This design was run with a modified .lib file in place of the original IHP SG13G2 PDK's. Gate delays, capacitances and power were changed (see the excerpt below), so these are not the results of the original IHP SG13G2. The PDK's .lef, .gds and wire RC files are unchanged.

==> src/rtl/speed_pkg.sv <==
// Types and constants shared between the playback speed controller and its
// consumer, the sample-rate generator.
package speed_pkg;

    typedef logic [31:0] period_t;

    typedef enum logic {
        SRG_IDLE = 1'b0,
        SRG_RUN  = 1'b1
    } srg_state_t;

    localparam period_t DEFAULT_SPEED = period_t'(3472);

    // Unsigned compare: every 32-bit word, including all-ones, is a legal period.
    function automatic period_t clamp_period(input period_t div, input period_t min_div);
        return (div < min_div) ? min_div : div;
    endfunction

endpackage

==> src/rtl/period_counter.sv <==
// Loadable down-counter for one sample period: loads clamp(div_count)-1,
// flags terminal count at zero and reloads from the live div_count there.
module period_counter
    import speed_pkg::*;
#(
    parameter int unsigned MIN_DIV = 2
) (
    input  logic        clk,
    input  logic        reset_n,
    input  logic        load,
    input  logic        run,
    input  logic [31:0] div_count,
    output logic [31:0] clamped,
    output logic        tc
);

    period_t count_q;
    period_t count_d;

    always_comb begin
        clamped = clamp_period(div_count, period_t'(MIN_DIV));
        tc      = (count_q == '0);
    end

    always_comb begin
        count_d = count_q;
        if (load) begin
            count_d = clamped - 1'b1;
        end else if (run) begin
            count_d = tc ? (clamped - 1'b1) : (count_q - 1'b1);
        end
    end

    always_ff @(posedge clk or negedge reset_n) begin
        if (!reset_n) begin
            count_q <= '0;
        end else begin
            count_q <= count_d;
        end
    end

endmodule

==> src/rtl/sample_rate_gen.sv <==
// Turns the div_count period word into a req/ack sample-request strobe and
// counts missed acknowledgements. Optional debug output: SRG_TOGGLE_OUT_EN.
module sample_rate_gen
    import speed_pkg::*;
#(
    parameter int unsigned MIN_DIV = 2,
    parameter int unsigned MISS_W  = 8
) (
    input  logic              clk,
    input  logic              reset_n,
    input  logic [31:0]       div_count,
    input  logic              start,
    input  logic              stop,
    input  logic              sample_ack,
    output logic              sample_req,
    output logic              running,
    output logic [31:0]       active_period,
`ifdef SRG_TOGGLE_OUT_EN
    output logic              tick_toggle,
`endif
    output logic              overrun,
    output logic [MISS_W-1:0] missed
);

    srg_state_t        state_q, state_d;
    logic              req_q, req_d;
    logic              running_q, running_d;
    period_t           active_period_q, active_period_d;
    logic              overrun_q, overrun_d;
    logic [MISS_W-1:0] missed_q, missed_d;

    logic              load;
    logic              run_en;
    logic              tick;
    period_t           clamped;
    logic              tc;

    period_counter #(
        .MIN_DIV (MIN_DIV)
    ) u_period_counter (
        .clk       (clk),
        .reset_n   (reset_n),
        .load      (load),
        .run       (run_en),
        .div_count (div_count),
        .clamped   (clamped),
        .tc        (tc)
    );

    always_comb begin
        state_d         = state_q;
        req_d           = req_q;
        active_period_d = active_period_q;
        overrun_d       = overrun_q;
        missed_d        = missed_q;
        load            = 1'b0;
        run_en          = 1'b0;
        tick            = 1'b0;

        case (state_q)
            SRG_IDLE: begin
                req_d = 1'b0;
                if (!stop && start) begin
                    state_d         = SRG_RUN;
                    load            = 1'b1;
                    active_period_d = clamped;
                end
            end
            SRG_RUN: begin
                // stop beats a tick due on the same edge
                if (stop) begin
                    state_d = SRG_IDLE;
                    req_d   = 1'b0;
                end else begin
                    run_en = 1'b1;
                    if (tc) begin
                        tick            = 1'b1;
                        active_period_d = clamped;
                        req_d           = 1'b1;
                        if (req_q && !sample_ack) begin
                            overrun_d = 1'b1;
                            if (missed_q != '1) begin
                                missed_d = missed_q + 1'b1;
                            end
                        end
                    end else if (sample_ack) begin
                        req_d = 1'b0;
                    end
                end
            end
            default: begin
                state_d = SRG_IDLE;
                req_d   = 1'b0;
            end
        endcase

        running_d = (state_d == SRG_RUN);
    end

    always_ff @(posedge clk or negedge reset_n) begin
        if (!reset_n) begin
            state_q         <= SRG_IDLE;
            req_q           <= 1'b0;
            running_q       <= 1'b0;
            active_period_q <= period_t'(MIN_DIV);
            overrun_q       <= 1'b0;
            missed_q        <= '0;
        end else begin
            state_q         <= state_d;
            req_q           <= req_d;
            running_q       <= running_d;
            active_period_q <= active_period_d;
            overrun_q       <= overrun_d;
            missed_q        <= missed_d;
        end
    end

`ifdef SRG_TOGGLE_OUT_EN
    logic toggle_q, toggle_d;

    always_comb begin
        toggle_d = toggle_q ^ tick;
    end

    always_ff @(posedge clk or negedge reset_n) begin
        if (!reset_n) begin
            toggle_q <= 1'b0;
        end else begin
            toggle_q <= toggle_d;
        end
    end

    assign tick_toggle = toggle_q;
`endif

    assign sample_req    = req_q;
    assign running       = running_q;
    assign active_period = active_period_q;
    assign overrun       = overrun_q;
    assign missed        = missed_q;

endmodule

==> config.mk <==
export PLATFORM = ihp-sg13g2
export DESIGN_NAME = sample_rate_gen
export DESIGN_NICKNAME = d
export VERILOG_FILES = /design/src/rtl/speed_pkg.sv /design/src/rtl/period_counter.sv /design/src/rtl/sample_rate_gen.sv
export SDC_FILE = /design/constraint.sdc
export NUM_CORES = 1
export LEC_CHECK = 0
export ABC_CLOCK_PERIOD_IN_PS = 1600
export BUFFER_PORTS_ARGS = -buffer_cell sg13g2_buf_2
export CORE_UTILIZATION = 49
export DETAILED_ROUTE_END_ITERATION = 7
export LIB_FILES = /design/modified/sg13g2_stdcell_typ_1p20V_25C.lib
export PLACE_DENSITY = 0.83
export SKIP_CTS_REPAIR_TIMING = 1
export SLEW_MARGIN = 20
export SYNTH_ARGS = -nofsm -noshare
export SYNTH_HDL_FRONTEND = slang
export SYNTH_SLANG_ARGS = --single-unit
==> constraint.sdc <==
create_clock -name clk -period 1.6 [get_ports clk]
set_clock_uncertainty 0.2 [all_clocks]
set_input_delay 0 -clock clk [delete_from_list [all_inputs] [get_ports clk]]
set_output_delay 0 -clock clk [all_outputs]
set_load 0.01 [all_outputs]
==> ihp-sg13g2_excerpts/config.mk <==
# From ihp-sg13g2/config.mk (excerpt)
# The design's config.mk overrides what is set with ?=.
export DONT_USE_CELLS += \
sg13g2_lgcp_1 \
sg13g2_sighold \
sg13g2_slgcp_1 \
sg13g2_dfrbp_2
export CORE_MARGIN ?= 17.5
export PLACE_DENSITY ?= 0.65
export MIN_ROUTING_LAYER    ?= Metal2
export MAX_ROUTING_LAYER    ?= Metal5
==> ihp-sg13g2_excerpts/tech.lef <==
# From ihp-sg13g2/lef/sg13g2_tech.lef (excerpt)
LAYER Metal1
  TYPE ROUTING ;
  DIRECTION HORIZONTAL ;
  PITCH 0.42 ;
  WIDTH 0.16 ;
END Metal1
LAYER Metal2
  TYPE ROUTING ;
  DIRECTION VERTICAL ;
  PITCH 0.48 ;
  WIDTH 0.20 ;
END Metal2
LAYER Metal3
  TYPE ROUTING ;
  DIRECTION HORIZONTAL ;
  PITCH 0.42 ;
  WIDTH 0.20 ;
END Metal3
LAYER Metal4
  TYPE ROUTING ;
  DIRECTION VERTICAL ;
  PITCH 0.48 ;
  WIDTH 0.20 ;
END Metal4
LAYER Metal5
  TYPE ROUTING ;
  DIRECTION HORIZONTAL ;
  PITCH 0.42 ;
  WIDTH 0.20 ;
END Metal5
# From ihp-sg13g2/lef/sg13g2_stdcell.lef (excerpt)
SITE CoreSite
  CLASS CORE ;
  SIZE 0.48 BY 3.78 ;
END CoreSite
==> ihp-sg13g2_excerpts/setRC.tcl <==
# From ihp-sg13g2/setRC.tcl (excerpt)
# Resistance in kohm and capacitance in pF, per um of wire. Final timing uses extracted values instead.
set_layer_rc -layer Metal2 -resistance 2.53519E-03 -capacitance 1.69121E-04
set_layer_rc -layer Metal3 -resistance 1.54329E-03 -capacitance 1.82832E-04
set_layer_rc -layer Metal4 -resistance 6.31424E-04 -capacitance 1.66454E-04
set_layer_rc -layer Metal5 -resistance 6.84051E-04 -capacitance 8.57431E-05
set_wire_rc -signal -resistance 2.07259E-03 -capacitance 1.73072E-04
set_wire_rc -clock -resistance 2.48603E-03 -capacitance 1.44812E-04
==> ihp-sg13g2_excerpts/modified/cells.lib <==
/* Modified .lib (not the original IHP SG13G2 values) */
/* Excerpt of the modified library that the flow read. Cells: for some kinds of gate, the type with
   the most instances after synthesis of the first run. Some cells of the worst setup path after
   layout of the first run are included. Delay tables are given for some arcs of that path, cut to
   the rows and columns near its slews and loads. Of an arc's conditions, only those that set its
   delay on the path are kept. The other tables are samples, cut to their first index points.
   Everything else is left out. */
/* /design/modified/sg13g2_stdcell_typ_1p20V_25C.lib (modified) */
library (sg13g2_stdcell_typ_1p20V_25C) {
  delay_model : table_lookup;
  capacitive_load_unit (1,pf);
  leakage_power_unit : "1pW";
  time_unit : "1ns";
  voltage_unit : "1V";
  nom_voltage : 1.2;
  power_lut_template (POWER_7x7ds1) {
    variable_1 : input_transition_time;
    variable_2 : total_output_net_capacitance;
  }
  lu_table_template (TIMING_DELAY_7x7ds1) {
    variable_1 : input_net_transition;
    variable_2 : total_output_net_capacitance;
  }
  power_lut_template (passive_POWER_7x1ds1) {
    variable_1 : input_transition_time;
  }
  cell (sg13g2_a21oi_1) {
    area : 9.072;
    cell_leakage_power : 74.41;
    pin (Y) {
      direction : "output";
      function : "!((A1*A2)+B1)";
      timing () {
        related_pin : "A1";
        timing_sense : negative_unate;
        timing_type : combinational;
        cell_rise (TIMING_DELAY_7x7ds1) {
          index_1 ("0.0186, 0.0966, 0.174");
          index_2 ("0.001, 0.0234, 0.039");
          values ( \
            "0.0487866, 0.185851, 0.279485", \
            "0.0755537, 0.219608, 0.313684", \
            "0.0902061, 0.24799, 0.343262" \
          );
        }
      }
    }
    pin (A1) {
      direction : "input";
      capacitance : 0.00319476;
    }
    pin (A2) {
      direction : "input";
      capacitance : 0.00323246;
    }
    pin (B1) {
      direction : "input";
      capacitance : 0.00305099;
    }
  }
  cell (sg13g2_and2_1) {
    area : 9.072;
    cell_leakage_power : 52.2918;
    pin (X) {
      direction : "output";
      function : "(A*B)";
    }
    pin (A) {
      direction : "input";
      capacitance : 0.00330533;
    }
    pin (B) {
      direction : "input";
      capacitance : 0.00329696;
    }
  }
  cell (sg13g2_and3_1) {
    area : 12.7008;
    pin (X) {
      direction : "output";
      function : "(A*B*C)";
      timing () {
        related_pin : "A";
        timing_sense : positive_unate;
        timing_type : combinational;
        cell_rise (TIMING_DELAY_7x7ds1) {
          index_1 ("0.0186, 0.0966, 0.174");
          index_2 ("0.001, 0.0234");
          values ( \
            "0.0764153, 0.140682", \
            "0.103445, 0.168145", \
            "0.123122, 0.189127" \
          );
        }
      }
    }
    pin (A) {
      direction : "input";
      capacitance : 0.00329644;
    }
    pin (B) {
      direction : "input";
      capacitance : 0.00326873;
    }
    pin (C) {
      direction : "input";
      capacitance : 0.00327922;
    }
  }
  cell (sg13g2_buf_1) {
    area : 7.2576;
    cell_leakage_power : 60.6744;
    pin (X) {
      direction : "output";
      function : "A";
    }
    pin (A) {
      direction : "input";
      capacitance : 0.00242183;
    }
  }
  cell (sg13g2_buf_2) {
    area : 9.072;
    pin (X) {
      direction : "output";
      function : "A";
      timing () {
        related_pin : "A";
        timing_sense : positive_unate;
        timing_type : combinational;
        cell_rise (TIMING_DELAY_7x7ds1) {
          index_1 ("0.0966, 0.174, 0.3294");
          index_2 ("0.001, 0.0468");
          values ( \
            "0.0757418, 0.133426", \
            "0.0953637, 0.154247", \
            "0.123762, 0.186071" \
          );
        }
      }
    }
    pin (A) {
      direction : "input";
      capacitance : 0.00280261;
    }
  }
  cell (sg13g2_dfrbpq_1) {
    area : 48.9888;
    cell_leakage_power : 209.312;
    pin (Q) {
      direction : "output";
      function : "IQ";
      timing () {
        related_pin : "CLK";
        timing_sense : non_unate;
        timing_type : rising_edge;
        cell_fall (TIMING_DELAY_7x7ds1) {
          index_1 ("0.0186, 0.0966");
          index_2 ("0.001, 0.0234, 0.039");
          values ( \
            "0.165085, 0.223756, 0.260792", \
            "0.205327, 0.264133, 0.301315" \
          );
        }
      }
    }
    pin (CLK) {
      direction : "input";
      capacitance : 0.00304665;
      internal_power () {
        rise_power (passive_POWER_7x1ds1) {
          index_1 ("0.0186, 0.0966, 0.174");
          values ( \
            "0.00718042, 0.00692933, 0.00694648" \
          );
        }
      }
    }
    pin (D) {
      direction : "input";
      capacitance : 0.00156158;
    }
    pin (RESET_B) {
      direction : "input";
      capacitance : 0.00559533;
    }
    ff (IQ,IQN) {
      clear : "RESET_B'";
      clocked_on : "CLK";
      next_state : "D";
    }
  }
  cell (sg13g2_inv_1) {
    area : 5.4432;
    cell_leakage_power : 27.7214;
    pin (Y) {
      direction : "output";
      function : "!(A)";
      timing () {
        related_pin : "A";
        timing_sense : negative_unate;
        timing_type : combinational;
        cell_rise (TIMING_DELAY_7x7ds1) {
          index_1 ("0.0186, 0.0966");
          index_2 ("0.001, 0.0234");
          values ( \
            "0.0240607, 0.0993294", \
            "0.0466051, 0.149033" \
          );
        }
      }
    }
    pin (A) {
      direction : "input";
      capacitance : 0.00278143;
    }
  }
  cell (sg13g2_mux2_1) {
    area : 18.144;
    cell_leakage_power : 103.462;
    pin (X) {
      direction : "output";
      function : "(!S*A0)+(S*A1)";
      timing () {
        related_pin : "A0";
        timing_sense : positive_unate;
        timing_type : combinational;
        cell_rise (TIMING_DELAY_7x7ds1) {
          index_1 ("0.0186, 0.0966, 0.174");
          index_2 ("0.001, 0.0234");
          values ( \
            "0.0956479, 0.181146", \
            "0.138643, 0.224544", \
            "0.167901, 0.254883" \
          );
        }
      }
      internal_power () {
        related_pin : "S";
        rise_power (POWER_7x7ds1) {
          index_1 ("0.0186, 0.0966, 0.174");
          index_2 ("0.001, 0.0234");
          values ( \
            "0.00662604, 0.00690388", \
            "0.00655936, 0.00682311", \
            "0.00653659, 0.00674865" \
          );
        }
      }
    }
    pin (A0) {
      direction : "input";
      capacitance : 0.0040318;
    }
    pin (A1) {
      direction : "input";
      capacitance : 0.00418268;
    }
    pin (S) {
      direction : "input";
      capacitance : 0.00732295;
    }
  }
  cell (sg13g2_nand2_1) {
    area : 7.2576;
    cell_leakage_power : 43.8726;
    pin (Y) {
      direction : "output";
      function : "!(A*B)";
    }
    pin (A) {
      direction : "input";
      capacitance : 0.00291479;
    }
    pin (B) {
      direction : "input";
      capacitance : 0.0030079;
    }
  }
  cell (sg13g2_nand3b_1) {
    area : 12.7008;
    pin (Y) {
      direction : "output";
      function : "!(!A_N*B*C)";
      timing () {
        related_pin : "B";
        timing_sense : negative_unate;
        timing_type : combinational;
        cell_fall (TIMING_DELAY_7x7ds1) {
          index_1 ("0.0186, 0.0966, 0.174");
          index_2 ("0.001, 0.0234");
          values ( \
            "0.0511707, 0.175102", \
            "0.0737354, 0.205604", \
            "0.0891945, 0.233906" \
          );
        }
      }
    }
    pin (A_N) {
      direction : "input";
      capacitance : 0.00224479;
    }
    pin (B) {
      direction : "input";
      capacitance : 0.00300282;
    }
    pin (C) {
      direction : "input";
      capacitance : 0.00301974;
    }
  }
  cell (sg13g2_nor2_1) {
    area : 7.2576;
    cell_leakage_power : 63.0219;
    pin (Y) {
      direction : "output";
      function : "!(A+B)";
    }
    pin (A) {
      direction : "input";
      capacitance : 0.0031319;
    }
    pin (B) {
      direction : "input";
      capacitance : 0.00300663;
    }
  }
  cell (sg13g2_nor4_2) {
    area : 21.7728;
    pin (Y) {
      direction : "output";
      function : "!(A+B+C+D)";
      timing () {
        related_pin : "D";
        timing_sense : negative_unate;
        timing_type : combinational;
        cell_rise (TIMING_DELAY_7x7ds1) {
          index_1 ("0.0186, 0.0966, 0.174");
          index_2 ("0.001, 0.0468");
          values ( \
            "0.052926, 0.288927", \
            "0.0735566, 0.310701", \
            "0.0887485, 0.333911" \
          );
        }
      }
    }
    pin (A) {
      direction : "input";
      capacitance : 0.00593165;
    }
    pin (B) {
      direction : "input";
      capacitance : 0.00588867;
    }
    pin (C) {
      direction : "input";
      capacitance : 0.00584222;
    }
    pin (D) {
      direction : "input";
      capacitance : 0.00569999;
    }
  }
  cell (sg13g2_o21ai_1) {
    area : 9.072;
    cell_leakage_power : 82.316;
    pin (Y) {
      direction : "output";
      function : "!((A1+A2)*B1)";
      timing () {
        related_pin : "B1";
        timing_sense : negative_unate;
        timing_type : combinational;
        when : "(!A1 * A2)";
        cell_rise (TIMING_DELAY_7x7ds1) {
          index_1 ("0.0186, 0.0966");
          index_2 ("0.001, 0.0234, 0.039");
          values ( \
            "0.0359095, 0.142292, 0.213927", \
            "0.068489, 0.201741, 0.274933" \
          );
        }
      }
      internal_power () {
        related_pin : "B1";
        rise_power (POWER_7x7ds1) {
          index_1 ("0.0186, 0.0966, 0.174");
          index_2 ("0.001, 0.0234");
          values ( \
            "0.000949377, 0.00123727", \
            "0.000863401, 0.00110496", \
            "0.000946523, 0.00102387" \
          );
        }
      }
    }
    pin (A1) {
      direction : "input";
      capacitance : 0.00357384;
    }
    pin (A2) {
      direction : "input";
      capacitance : 0.00354104;
    }
    pin (B1) {
      direction : "input";
      capacitance : 0.00340221;
    }
  }
  cell (sg13g2_or2_1) {
    area : 9.072;
    cell_leakage_power : 49.4048;
    pin (X) {
      direction : "output";
      function : "(A+B)";
      timing () {
        related_pin : "A";
        timing_sense : positive_unate;
        timing_type : combinational;
        cell_fall (TIMING_DELAY_7x7ds1) {
          index_1 ("0.0186, 0.0966");
          index_2 ("0.001, 0.0234");
          values ( \
            "0.0825282, 0.140065", \
            "0.108658, 0.166927" \
          );
        }
      }
    }
    pin (A) {
      direction : "input";
      capacitance : 0.00232062;
    }
    pin (B) {
      direction : "input";
      capacitance : 0.00215929;
    }
  }
  cell (sg13g2_xnor2_1) {
    area : 14.5152;
    cell_leakage_power : 79.8545;
    pin (Y) {
      direction : "output";
      function : "!(A^B)";
      timing () {
        related_pin : "A";
        timing_sense : non_unate;
        timing_type : combinational;
        cell_rise (TIMING_DELAY_7x7ds1) {
          index_1 ("0.0186, 0.0966");
          index_2 ("0.001, 0.0234, 0.039");
          values ( \
            "0.0821381, 0.281487, 0.417284", \
            "0.123726, 0.33006, 0.466407" \
          );
        }
      }
    }
    pin (A) {
      direction : "input";
      capacitance : 0.00798294;
    }
    pin (B) {
      direction : "input";
      capacitance : 0.0072254;
    }
  }
}
(results with the modified .lib)
* Word-level counts from Yosys, hierarchy flattened
Cells that the tools add are included.
** Storage, ports and cells
- Register bits after elaboration :: 75
- Bits of input ports :: 37
- Output and inout port bits :: 43
- Word-level logic and storage cells :: 43
** Cells by class
- Add/sub/neg operators :: 3
- Order comparisons :: 1
- Equal/unequal tests :: 5
- Mux-type cells :: 17
- Bitwise operators :: 2
- Reduce and logical (&&, ||, !) cells :: 9
** Operator list (number)
- 32-bit 2-to-1 mux :: 7
- 32-bit one-hot mux with 2 select lines :: 1
- 32-bit by 1-bit subtractor with 32-bit output (second input constant) :: 2
- 32-bit zero test :: 1
- 32-bit by 2-bit less-than comparator with 1-bit output (second input constant) :: 1
- 8-bit by 1-bit adder with 8-bit output (second input constant) :: 1
- 8-bit inequality test (second input constant) :: 1
- 1-bit 2-to-1 mux :: 7
- 5-bit AND reduction :: 1
- 2-bit inequality test (second input constant) :: 2
- 4-bit by 3-bit inequality test with 1-bit output (second input constant) :: 1
- 1-bit one-hot mux with 2 select lines :: 2
- 4-bit AND reduction :: 1
- 3-bit AND reduction :: 1
- 1-bit logical AND :: 2
- 1-bit zero test :: 2
- 2-bit by 1-bit inequality test with 1-bit output (second input constant) :: 1
- 1-bit NOT :: 2
- 2-bit nonzero test :: 1

* Longest topological paths before layout
Gate-level depths: netlist of the first run.
- Depth in word-level cells :: 6
- Mapped depth :: 12
- Gate-level depth less buffers :: 8

* Modules after synthesis
Synthesis of the first run repeated with hierarchy kept, for this count alone.
** Unflattened totals
- Cell total of the unflattened synthesis :: 470
- Area total of the unflattened synthesis :: 7817.6 um^2
** By module, submodules not included
- period_counter :: instances 1, cells an instance 344, area an instance 4633.3 um^2, seq. area each 1567.6 um^2
- sample_rate_gen :: instances 1, cells an instance 126, area an instance 3184.3 um^2, seq. area each 2106.5 um^2

* Least setup slack after synthesis of the first run
OpenSTA, ideal clock, no wires.
- Path type :: register to register
- Start :: register u_period_counter.count_q[0]
- End :: register missed_q[3] (netlist: missed[3])
- Library setup time :: 0.140 ns
- Arrival time :: 1.414 ns
- Data required time :: 1.260 ns
- Path slack :: -0.154 ns
- Stages on the path, launching flop included :: 11
- Buffers on the path :: 3
- Clock period less this slack :: 1.754 ns
- Path through :: dfrbpq_1 -> buf_8 -> or4_1 -> buf_4 -> nor3_2 -> buf_8 -> nand3_1 -> or4_1 -> nor2b_2 -> nand4_1 -> xnor2_1
** On the way
- Word-level cells in the longest chain between the ends :: 2
** Ends and longest elaborated chain
- start, declared :: RTL line period_counter.sv:17 : period_t count_q;
- start signal, assigned :: RTL line period_counter.sv:38 : count_q <= count_d;
- 32-bit zero test :: RTL line period_counter.sv:22 : tc = (count_q == '0);
- 5-bit AND reduction (no source line)
- end signal, assigned :: RTL line sample_rate_gen.sv:114 : missed_q <= missed_d;
- end, declared :: RTL line sample_rate_gen.sv:30 : logic [MISS_W-1:0] missed_q, missed_d;
No other way between the ends.
A chain may end at the register's enable or synchronous reset.

* Final worst setup path of the first run
- Start :: register u_period_counter.count_q[9]
- End :: register active_period_q[1] (netlist: active_period[1])
** On the way
- Word-level cells in the longest chain between the ends :: 3
** Ends and longest elaborated chain
- 32-bit zero test :: RTL line period_counter.sv:22
- 2-bit by 1-bit inequality test with 1-bit output (no source line)
- 3-bit AND reduction (no source line)
- end signal, assigned :: RTL line sample_rate_gen.sv:105 : active_period_q <= period_t'(MIN_DIV);
- end signal, assigned :: RTL line sample_rate_gen.sv:112 : active_period_q <= active_period_d;
- end, declared :: RTL line sample_rate_gen.sv:28 : period_t active_period_q, active_period_d;
No other way between the ends.

* The excerpt's cells in the synthesized netlist of the first run
** Instances and area
- dfrbpq_1 :: number 75, total area 3674.2 um^2
- o21ai_1 :: number 51, total area 462.7 um^2
- mux2_1 :: number 28, total area 508.0 um^2
- nor2_1 :: number 24, total area 174.2 um^2
- xnor2_1 :: number 23, total area 333.8 um^2
- a21oi_1 :: number 20, total area 181.4 um^2
- nand2_1 :: number 20, total area 145.2 um^2
- buf_1 :: number 16, total area 116.1 um^2
- inv_1 :: number 10, total area 54.4 um^2
- and2_1 :: number 8, total area 72.6 um^2
- or2_1 :: number 6, total area 54.4 um^2
- buf_2 :: number 5, total area 45.4 um^2
- and3_1 :: number 3, total area 38.1 um^2
- nand3b_1 :: number 2, total area 25.4 um^2
- nor4_2 :: number 1, total area 21.8 um^2
- types not in the excerpt (19) :: number 136, total area 1517.9 um^2
- total :: number 428, total area 7425.6 um^2

* Cell delays on the worst setup path of the routed design of the first run
With extracted wires. A load is pins plus wire; the timer also models wire resistance, so a delay can differ from the table's value at that load.
** Start of the path
- Path type :: register to register
- Launch clock arrival :: 0.2722 ns
** Arc by arc
- dfrbpq_1 :: arc CLK -> Q, transitions rise -> fall, wire delay to the input 0.0000 ns, input slew 0.0278 ns, load 0.0118 pF, cell delay 0.1982 ns
- or2_1 :: arc A -> X, transitions fall -> fall, wire delay to the input 0.0001 ns, input slew 0.0478 ns, load 0.0115 pF, cell delay 0.1193 ns
- nor4_2 :: arc D -> Y, transitions fall -> rise, wire delay to the input 0.0001 ns, input slew 0.0459 ns, load 0.0172 pF, cell delay 0.1439 ns
- buf_2 :: arc A -> X, transitions rise -> rise, wire delay to the input 0.0003 ns, input slew 0.1687 ns, load 0.0229 pF, cell delay 0.1220 ns
- and3_1 :: arc A -> X, transitions rise -> rise, wire delay to the input 0.0001 ns, input slew 0.0488 ns, load 0.0189 pF, cell delay 0.1382 ns
- nand2_2 :: arc A -> Y, transitions rise -> fall, wire delay to the input 0.0002 ns, input slew 0.0790 ns, load 0.0070 pF, cell delay 0.0538 ns
- o21ai_1 :: arc A1 -> Y, transitions fall -> rise, wire delay to the input 0.0000 ns, input slew 0.0389 ns, load 0.0100 pF, cell delay 0.1882 ns
- buf_4 :: arc A -> X, transitions rise -> rise, wire delay to the input 0.0001 ns, input slew 0.2032 ns, load 0.0487 pF, cell delay 0.1547 ns
- buf_1 :: arc A -> X, transitions rise -> rise, wire delay to the input 0.0013 ns, input slew 0.0557 ns, load 0.0074 pF, cell delay 0.0682 ns
- nand3b_1 :: arc B -> Y, transitions rise -> fall, wire delay to the input 0.0001 ns, input slew 0.0323 ns, load 0.0085 pF, cell delay 0.0969 ns
- o21ai_1 :: arc B1 -> Y, transitions fall -> rise, wire delay to the input 0.0001 ns, input slew 0.0884 ns, load 0.0048 pF, cell delay 0.0871 ns
** At the end point
- Arrival time :: 1.6453 ns
- Data required time :: 1.5182 ns
- Path slack :: -0.1272 ns

(results with the modified .lib)
==> flow_summary.yaml, run 1 <==
run_status:
  outcome: "finished, violations left"
  failed_checks: "fanout limit, setup timing"
finish:
  diodes: 0
  nNetsFinal: 704
  syn_to_final_growth_pct: 37.50
  post-route-util_pct: 68.97
  drive_above_1_share_pct: 20.88
  stdcell_count: 680
  fill_cells: 658
  design_area_um2: 10210
floorplan:
  die_h_um: 158.1
  core_um2: 14810
  start_util_pct: 50.16
  well_tap_count: 0
  rows: 32
  die-width_um: 158.1
  io_pins: 80
  dieArea_um2: 25000
synth:
  synth_flop_cell: "dfrbpq_1"
  synthCells: 428
  synth_top_area_share_pct: 49.48
  synth_cell_types: 34
  ys_seq_elements: 75
  synth_area_leader_cell: "dfrbpq_1"
  synth.most_common_cell: "dfrbpq_1"
  netlist_area_um2: 7426
  synth_warnings: 1
  synthTopCellsByCount: "dfrbpq_1, o21ai_1, mux2_1"
  synth.net_count: 465
  seq_area_frac_synth_pct: 49.48
  ys_top_cells_by_area: "dfrbpq_1, mux2_1, o21ai_1"
  syn_area_per_cell_um2: 17.35
routing:
  routed-via-count: 4349
  first_pass_iters: 5
  ant_nets: 0
  drt_iter0_drc: 338
  totalWireLength_mm: 17.85
  viasPerCell: 6.396
  wire_per_inst_um: 26.26
  drcViolationCount: 0
timing:
  max_slew.worst_pin.slew_ns: 0.2671
  drv_fanout: 1
  fin_crit_sh_pct: 107.9
  fmax_ghz: 0.5790
  period_minus_slack_ns: 1.727
  worst_slack_ns: -0.1271
  slew_violations: 0
  finalSetupViolCount: 35
  relSlewSlack_pct: 89.35
  rsz0062_at_grt: "true"
  hold_viol: 0
  finalSetupTns_ns: -1.051
worst_setup_path:
  crit_chain: "or2_1 -> nor4_2 -> buf_2 -> and3_1 -> nand2_2 -> o21ai_1 -> buf_4 -> buf_1 -> nand3b_1 -> o21ai_1"
  slowest_delay_ns: 0.20
  critical_path_arrival_ns: 1.65
  crit_path_frequent_cell: "o21ai_1"
  crit_required_ns: 1.52
  crit_fanout: 8
  endpoint_kind: "flop"
  r2r_setup_slack_ns: -0.13
  cp_slowest_cell: "dfrbpq_1"
  critPathBufInv: 3
  path_delay_family: "simple AND/OR/NAND/NOR gates"
  cp-start-kind: "flop"
  critical_path_class: "reg2reg"
clocking:
  cts_tree: "done"
  worstSkewPairLatency_ns: 0.28
  cts_root_buf: "buf_4"
  cts_inserted_buffers: 17
  h-tree-depth: 4
  cts_buffer_depth: 2
  cts.sinks: 75
  clk_pin_slew_ns: 0.03
power:
  total_power_mw: 4.115
  p_leak_nw: 248.1
  switching_share_pct: 31.01
  ir_drop_v: 0.008360
  p_sw_mw: 1.276
  intPower_mw: 2.838
  pwr-share-comb_pct: 21.9
  power_density_nw_per_um2: 402.9
  power_frac_seq_pct: 51.5
  power_frac_clock_pct: 26.6
placed_design:
  dpl_cell_area_um2: 8825
  portBuffers: 79
  gp_congestion: 0.5270
  dp.cells: 595
  hpwlAfterDp_mm: 12.69
global_route:
  grt_first_pass_wirelength_mm: 25.20
  grt-ovfl-total: 0
  grt_pass1_vias: 3925
  antenna_found_initial: 0
  grt_max_degree: 17
  grt_usage_pct: 8.932
worst_hold_path:
  hp-class: "in2reg"
run:
  max-cap-violations: 0
==> area by class of cell <==
cell class                 count  area (um2)  share of cell area (%)
sequential                    75        3676                   36.00
multi-input combinational    319        3553                   34.79
timing repair buffer         244        2419                   23.69
clock buffer                  32       509.8                   4.993
inverter                      10       54.43                  0.5331
==> flip-flops by register name, indices dropped and copies added (netlist names) <==
name	count
active_period	32
u_period_counter.count_q	32
missed	8
overrun	1
running	1
sample_req	1
==> power groups by stage <==
| stage | Sequential, mW | Clock (mW) | Combinational, mW |
|---|---|---|---|
| 4_1_cts | 2.11 | 1.11 | 0.814 |
| 3_5_place_dp | 2.12 | 0 | 0.809 |
| 5_1_grt | 2.15 | 1.20 | 0.995 |
| 2_1_floorplan | 2.16 | 0 | 0.394 |
| 3_3_place_gp | 2.11 | 0 | 0.776 |
| 6_report | 2.12 | 1.09 | 0.901 |
==> worst paths after layout <==
check,from,to,depth (start not counted)
worst max-delay path,u_period_counter.count_q[9],active_period[1],10
worst min-delay path,div_count[11],u_period_counter.count_q[14],7
worst max register to register,u_period_counter.count_q[9],active_period[1],10
worst min register to register,overrun,overrun,1
max in group asynchronous,reset_n,active_period[25],4
min in group asynchronous,reset_n,sample_req,2
==> worst reg2reg max path, stage delays in order (launching register included) <==
cell      delay, ns
dfrbpq_1       0.20
or2_1          0.12
nor4_2         0.14
buf_2          0.12
and3_1         0.14
nand2_2        0.05
o21ai_1        0.19
buf_4          0.15
buf_1          0.07
nand3b_1       0.10
o21ai_1        0.09
==> per-layer routing <==
layer   wire length, um  up-vias  global-route usage (%)  part of all wire (%)
Metal5               32        -                       0                  0.18
Metal4             1242        5                       0                   7.0
Metal3             7384      221                   14.06                    41
Metal2             9194     2026                   22.59                    51
Metal1                -     2097                       -                     -
==> logic make-up after synthesis <==
group,Yosys count,share of synthesized area (%)
and+or+nand+nor,156,19.91
AOI/OAI and AO/OA,101,13.38
DFF,75,49.48
xor gates and xnor gates,34,6.646
buffers and inverters,34,3.738
muxes,28,6.842
==> cell usage in the layout, fill, tap and decap left out, types with 13 or more instances in the layout <==
master         Yosys  final
mux2_1            28     28
o21ai_1           51     51
buf_1             16    115
a22oi_1           19     19
nand4_1           13     13
buf_2              5     95
nor2_1            24     22
a21oi_1           20     16
dfrbpq_1          75     74
nor3_1            19     14
nor4_1            13     13
nand2_1           20     18
xnor2_1           23     23
buf_8              2     19
dlygate4sd3_1      0     39
==> stage by stage <==
stage / hold slack, ns / setup slack, ns
6_report: 0.01663 / -0.1271
4_1_cts: -0.2630 / -0.07008
5_1_grt: 0.01555 / -0.2194
3_3_place_gp: 0.02083 / 0.02205
3_5_place_dp: 0.02454 / -0.06877
2_1_floorplan: -0.09620 / -0.07337
(Power assumes the default switching activity.)
==> run 2, diff against run 1 <==
--- a/config.mk
+++ b/config.mk
@@ -7,10 +7,11 @@
 export LEC_CHECK = 0
 export ABC_CLOCK_PERIOD_IN_PS = 1600
 export BUFFER_PORTS_ARGS = -buffer_cell sg13g2_buf_2
-export CORE_UTILIZATION = 49
+export CORE_ASPECT_RATIO = 0.6
+export CORE_UTILIZATION = 51
 export DETAILED_ROUTE_END_ITERATION = 7
 export LIB_FILES = /design/modified/sg13g2_stdcell_typ_1p20V_25C.lib
-export PLACE_DENSITY = 0.83
+export PLACE_DENSITY = 0.86
 export SKIP_CTS_REPAIR_TIMING = 1
 export SLEW_MARGIN = 20
 export SYNTH_ARGS = -nofsm -noshare
==> constraint.sdc (replaced) <==
create_clock -name clk -period 1.6 [get_ports clk]
set_clock_uncertainty 0.2 [all_clocks]
set_input_delay 0.08 -clock clk [delete_from_list [all_inputs] [get_ports clk]]
set_output_delay 0.08 -clock clk [all_outputs]
set_load 0.01 [all_outputs]
(results with the modified .lib)
==> run 2 against run 1 <==
Against the previous run: the run ends with hold timing, fanout limit, setup timing unresolved; wire length is 21% higher; via count is 10% higher; combinational power is 10% higher; worst setup slack worse by 0.19 ns.
==> flow_summary.yaml, run 2 (synthesis results as in run 1) <==
run_status:
  outcome: "finished, violations left"
  failed_checks: "hold timing, fanout limit, setup timing"
floorplan:
  dieArea_um2: 24510
  well_tap_count: 0
  start_util_pct: 52.64
  rows: 24
  core_um2: 14110
  die-width_um: 190.8
  die_h_um: 128.5
  io_pins: 80
worst_setup_path:
  critical_path_class: "reg2reg"
  endpoint_kind: "flop"
  path_delay_family: "simple AND/OR/NAND/NOR gates"
  critPathBufInv: 3
  crit_path_frequent_cell: "buf_1"
  cp_slowest_cell: "or4_1"
  crit_chain: "or4_1 -> nor3_2 -> buf_1 -> buf_8 -> buf_1 -> nand2_1 -> nor3_1 -> xnor2_1 -> o21ai_1"
  cp-start-kind: "flop"
  crit_required_ns: 1.47
  crit_fanout: 6
  critical_path_arrival_ns: 1.79
  slowest_delay_ns: 0.24
  r2r_setup_slack_ns: -0.32
routing:
  wl_metal2_mm: 10.00
  wire_per_inst_um: 30.59
  ant_nets: 0
  drcViolationCount: 0
  totalWireLength_mm: 21.60
  dr_wl_metal3_mm: 9.026
  viasPerCell: 6.793
  routed-via-count: 4796
  drt_iter0_drc: 566
  metal4_length_mm: 2.425
  first_pass_iters: 4
finish:
  mostFrequentLayoutCells: "buf_1, buf_2, dfrbpq_1, o21ai_1, dlygate4sd3_1"
  syn_to_final_growth_pct: 45.91
  diodes: 0
  drive_above_1_share_pct: 23.94
  layout_commonest_cell: "buf_1"
  stdcell_count: 706
  nNetsFinal: 730
timing:
  worst_slack_ns: -0.3176
  hold_slack_ns: -0.003340
  period_minus_slack_ns: 1.918
  max_slew.worst_pin.slew_ns: 0.2500
  fmax_ghz: 0.5215
  relSlewSlack_pct: 90.03
  hold_viol: 1
  slew_violations: 0
  drv_fanout: 1
  fin_crit_sh_pct: 119.8
  rsz0062_at_grt: "true"
  finalSetupViolCount: 67
placed_design:
  gp_congestion: 0.5501
  dp.cells: 616
  place_ws_ns: -0.08677
  hpwlAfterDp_mm: 13.67
  portBuffers: 79
clocking:
  cts.sinks: 75
  clk_pin_slew_ns: 0.02
  cts_buffer_depth: 2
  cts_tree: "done"
  cts_root_buf: "buf_8"
  worstSkewPairLatency_ns: 0.24
  h-tree-depth: 4
  cts_inserted_buffers: 17
power:
  power_density_nw_per_um2: 446.5
  p_leak_nw: 203.4
  ir_drop_v: 0.009745
global_route:
  antenna_found_initial: 0
  grt-ovfl-total: 0
  grt_pass1_vias: 4142
  grt_first_pass_wirelength_mm: 26.73
  grt_max_degree: 17
  grt_usage_pct: 9.567
worst_hold_path:
  hp-class: "in2reg"
run:
  max-cap-violations: 0
## run 2: changes by cell type in the layout (fill, tap and decap cells not counted), sizes merged
cell,change
buf,+30
dlygate4sd3,-4
## run 2: path summary, 6_finish.rpt
| kind | start | to | cells after the start |
|---|---|---|---|
| max | u_period_counter.count_q[4] | u_period_counter.count_q[16] | 9 |
| min | div_count[8] | active_period[8] | 4 |
| max reg2reg | u_period_counter.count_q[4] | u_period_counter.count_q[16] | 9 |
| min reg2reg | overrun | overrun | 1 |
| max in group asynchronous | reset_n | overrun | 4 |
| min in group asynchronous | reset_n | active_period[5] | 2 |
## run 2: metrics by stage
stage          power (mW)  hold WS [ns]   TNS, ns  area (um2)  utilization, %
2_1_floorplan       2.550      -0.01620   -0.1218        7457               -
3_3_place_gp        2.901       0.08260  -0.08472        9028           63.99
3_5_place_dp        2.957       0.09036   -0.8550        9028           63.99
4_1_cts             4.643       -0.1468    -1.359        9896           70.14
5_1_grt             5.028       0.01040    -10.29       10840           76.80
6_report            4.838     -0.003340    -7.252       10840           76.80
## run 2: area by class of cell
cell class	count	area [um2]
Timing Repair Buffer	270	2660
Inverter	10	54.43
Sequential cell	75	3683
Multi-Input combinational cell	319	3571
Clock buffer	32	867.3
Fill cell	499	3273
## run 2: worst min-delay path: stages
cell,delay (ns)
buf_2,0.06
buf_1,0.09
inv_1,0.07
o21ai_1,0.09
## run 2: power breakdown
group	internal, mW	total, mW	switching, mW
sequential	1.97	2.14	0.175
clock	0.971	1.70	0.730
combinational	0.359	0.992	0.633
total	3.30	4.84	1.54
## run 2: routing by layer
layer | up-vias | global-route usage [%] | part of all wire (%)
Metal5 | - | 0 | 0.67
Metal4 | 15 | 0.1898 | 11
Metal3 | 383 | 15.87 | 42
Metal2 | 2254 | 23.12 | 46
Metal1 | 2144 | - | -
==> run 3, diff against run 2 <==
--- a/config.mk
+++ b/config.mk
@@ -7,8 +7,9 @@
 export LEC_CHECK = 0
 export ABC_CLOCK_PERIOD_IN_PS = 1600
 export BUFFER_PORTS_ARGS = -buffer_cell sg13g2_buf_2
-export CORE_ASPECT_RATIO = 0.6
-export CORE_UTILIZATION = 51
+export CELL_PAD_IN_SITES_DETAIL_PLACEMENT = 1
+export CELL_PAD_IN_SITES_GLOBAL_PLACEMENT = 1
+export CORE_UTILIZATION = 41
 export DETAILED_ROUTE_END_ITERATION = 7
 export LIB_FILES = /design/modified/sg13g2_stdcell_typ_1p20V_25C.lib
 export PLACE_DENSITY = 0.86
(results with the modified .lib)
==> run 3 against run 2 <==
Against the previous run: the run ends with fanout limit, setup timing unresolved; register-to-register slack gained 0.12 ns; non-clock buffer count increased by 1; critical path depth increased by 1; worst setup slack better by 0.12 ns; utilization decreased by 16 points; highest routed layer unchanged; cell area shrank 1.2%; fmax grew 6.9%; clock power is 32% lower; combinational power about the same; sequential power is essentially flat; critical endpoint is now u_period_counter.count_q[12].
==> flow_summary.yaml, run 3 (synthesis results as in run 1) <==
finish:
  mostFrequentLayoutCells: "buf_1, buf_2, dfrbpq_1, o21ai_1, dlygate4sd3_1"
  syn_to_final_growth_pct: 44.20
  diodes: 0
  design_area_um2: 10710
  nNetsFinal: 731
  drive_above_1_share_pct: 26.59
  layout_commonest_cell: "buf_1"
floorplan:
  die_h_um: 169.6
  die-width_um: 169.6
  rows: 35
  start_util_pct: 41.92
  well_tap_count: 0
  core_um2: 17720
  io_pins: 80
  dieArea_um2: 28760
routing:
  drcViolationCount: 0
  routed-via-count: 4726
  metal4_length_mm: 1.916
  totalWireLength_mm: 24.82
  wl_metal2_mm: 13.36
  viasPerCell: 6.685
  first_pass_iters: 5
  drt_iter0_drc: 352
  wire_per_inst_um: 35.10
  ant_nets: 0
  dr_wl_metal3_mm: 9.509
clocking:
  cts_buffer_depth: 2
  cts_tree: "done"
  clk_pin_slew_ns: 0.03
  worstSkewPairLatency_ns: 0.28
  cts.sinks: 75
  cts_root_buf: "buf_4"
  cts_inserted_buffers: 17
  h-tree-depth: 4
global_route:
  grt_first_pass_wirelength_mm: 31.09
  grt_usage_pct: 9.594
  grt-ovfl-total: 0
  antenna_found_initial: 0
  grt_max_degree: 17
  grt_pass1_vias: 4389
worst_setup_path:
  crit_chain: "or4_1 -> nor3_2 -> buf_2 -> buf_2 -> buf_8 -> nand2b_2 -> o21ai_1 -> nand2b_1 -> a22oi_1 -> o21ai_1"
  crit_fanout: 4
  critPathBufInv: 3
  endpoint_kind: "flop"
  path_delay_family: "compound AO/OA/AOI/OAI gates"
  cp_slowest_cell: "or4_1"
  critical_path_arrival_ns: 1.70
  critical_path_class: "reg2reg"
  slowest_delay_ns: 0.21
  crit_required_ns: 1.51
  cp-start-kind: "flop"
power:
  p_leak_nw: 299.1
  total_power_mw: 4.337
  ir_drop_v: 0.004188
  power_density_nw_per_um2: 405.0
  intPower_mw: 2.865
  pwr-share-comb_pct: 23.5
  power_frac_clock_pct: 26.7
  p_sw_mw: 1.472
  power_frac_seq_pct: 49.8
  switching_share_pct: 33.93
timing:
  fmax_ghz: 0.5576
  rsz0062_at_grt: "true"
  relSlewSlack_pct: 88.49
  finalSetupViolCount: 30
  drv_fanout: 1
  worst_slack_ns: -0.1935
  fin_crit_sh_pct: 112.1
  slew_violations: 0
  hold_viol: 0
  period_minus_slack_ns: 1.793
  max_slew.worst_pin.slew_ns: 0.2885
run_status:
  failed_checks: "fanout limit, setup timing"
  outcome: "finished, violations left"
placed_design:
  portBuffers: 79
  gp_congestion: 0.5382
  hpwlAfterDp_mm: 15.08
  dpl_cell_area_um2: 8970
run:
  max-cap-violations: 0
worst_hold_path:
  hp-class: "in2reg"
## run 3: metrics by stage
step	utilization (%)	setup WS [ns]	cells	hold WS, ns	setup TNS (ns)
floorplan	-	-0.07337	428	-0.01620	-0.1218
global placement	50.63	-0.02549	618	0.08259	-0.07710
detailed placement	50.63	-0.1396	618	0.09124	-1.444
CTS	53.51	-0.1020	650	-0.1839	-1.244
global route	60.44	-0.2904	707	0.02514	-6.941
finish	60.44	-0.1935	707	0.02025	-2.188
## run 3: final timing paths
path                                        startpoint                           end  slack, ns  depth (start not counted)
max                        u_period_counter.count_q[3]  u_period_counter.count_q[12]      -0.19                         10
min                                       div_count[8]              active_period[8]       0.02                          4
max reg2reg                u_period_counter.count_q[3]  u_period_counter.count_q[12]      -0.19                         10
min reg2reg                                    overrun                       overrun       0.10                          1
max in group asynchronous                      reset_n             active_period[25]       0.57                          4
min in group asynchronous                      reset_n                       overrun       0.22                          3
## run 3: tightest hold or removal path: cells and delay by family
| family | cells | cell delay, ns |
|---|---|---|
| compound gates | 1 | 0.12 |
| buf+inv | 3 | 0.24 |
## run 3: metal layers
| metal | share of wire [%] | up-vias | global-route usage, % |
|---|---|---|---|
| Metal5 | 0.15 | - | 0 |
| Metal4 | 7.7 | 2 | 0.5553 |
| Metal3 | 38 | 227 | 13.97 |
| Metal2 | 54 | 2348 | 25.18 |
| Metal1 | - | 2149 | - |
## run 3: cell type report
class	count	area, um2
Timing Repair Buffer	271	2805
Sequential cell	75	3685
Clock buffer	32	509.8
Fill cell	1159	7009
Inverter	10	54.43
Multi-Input combinational cell	319	3654
## run 3: power by group through the flow
stage                     clock network (mW)  registers (mW)  logic, mW
after CTS                               1.14            2.13      0.856
after global placement                     0            2.12      0.781
after global routing                    1.26            2.19       1.11
after detailed placement                   0            2.13      0.837
after floorplan                            0            2.16      0.394
final                                   1.16            2.16       1.02
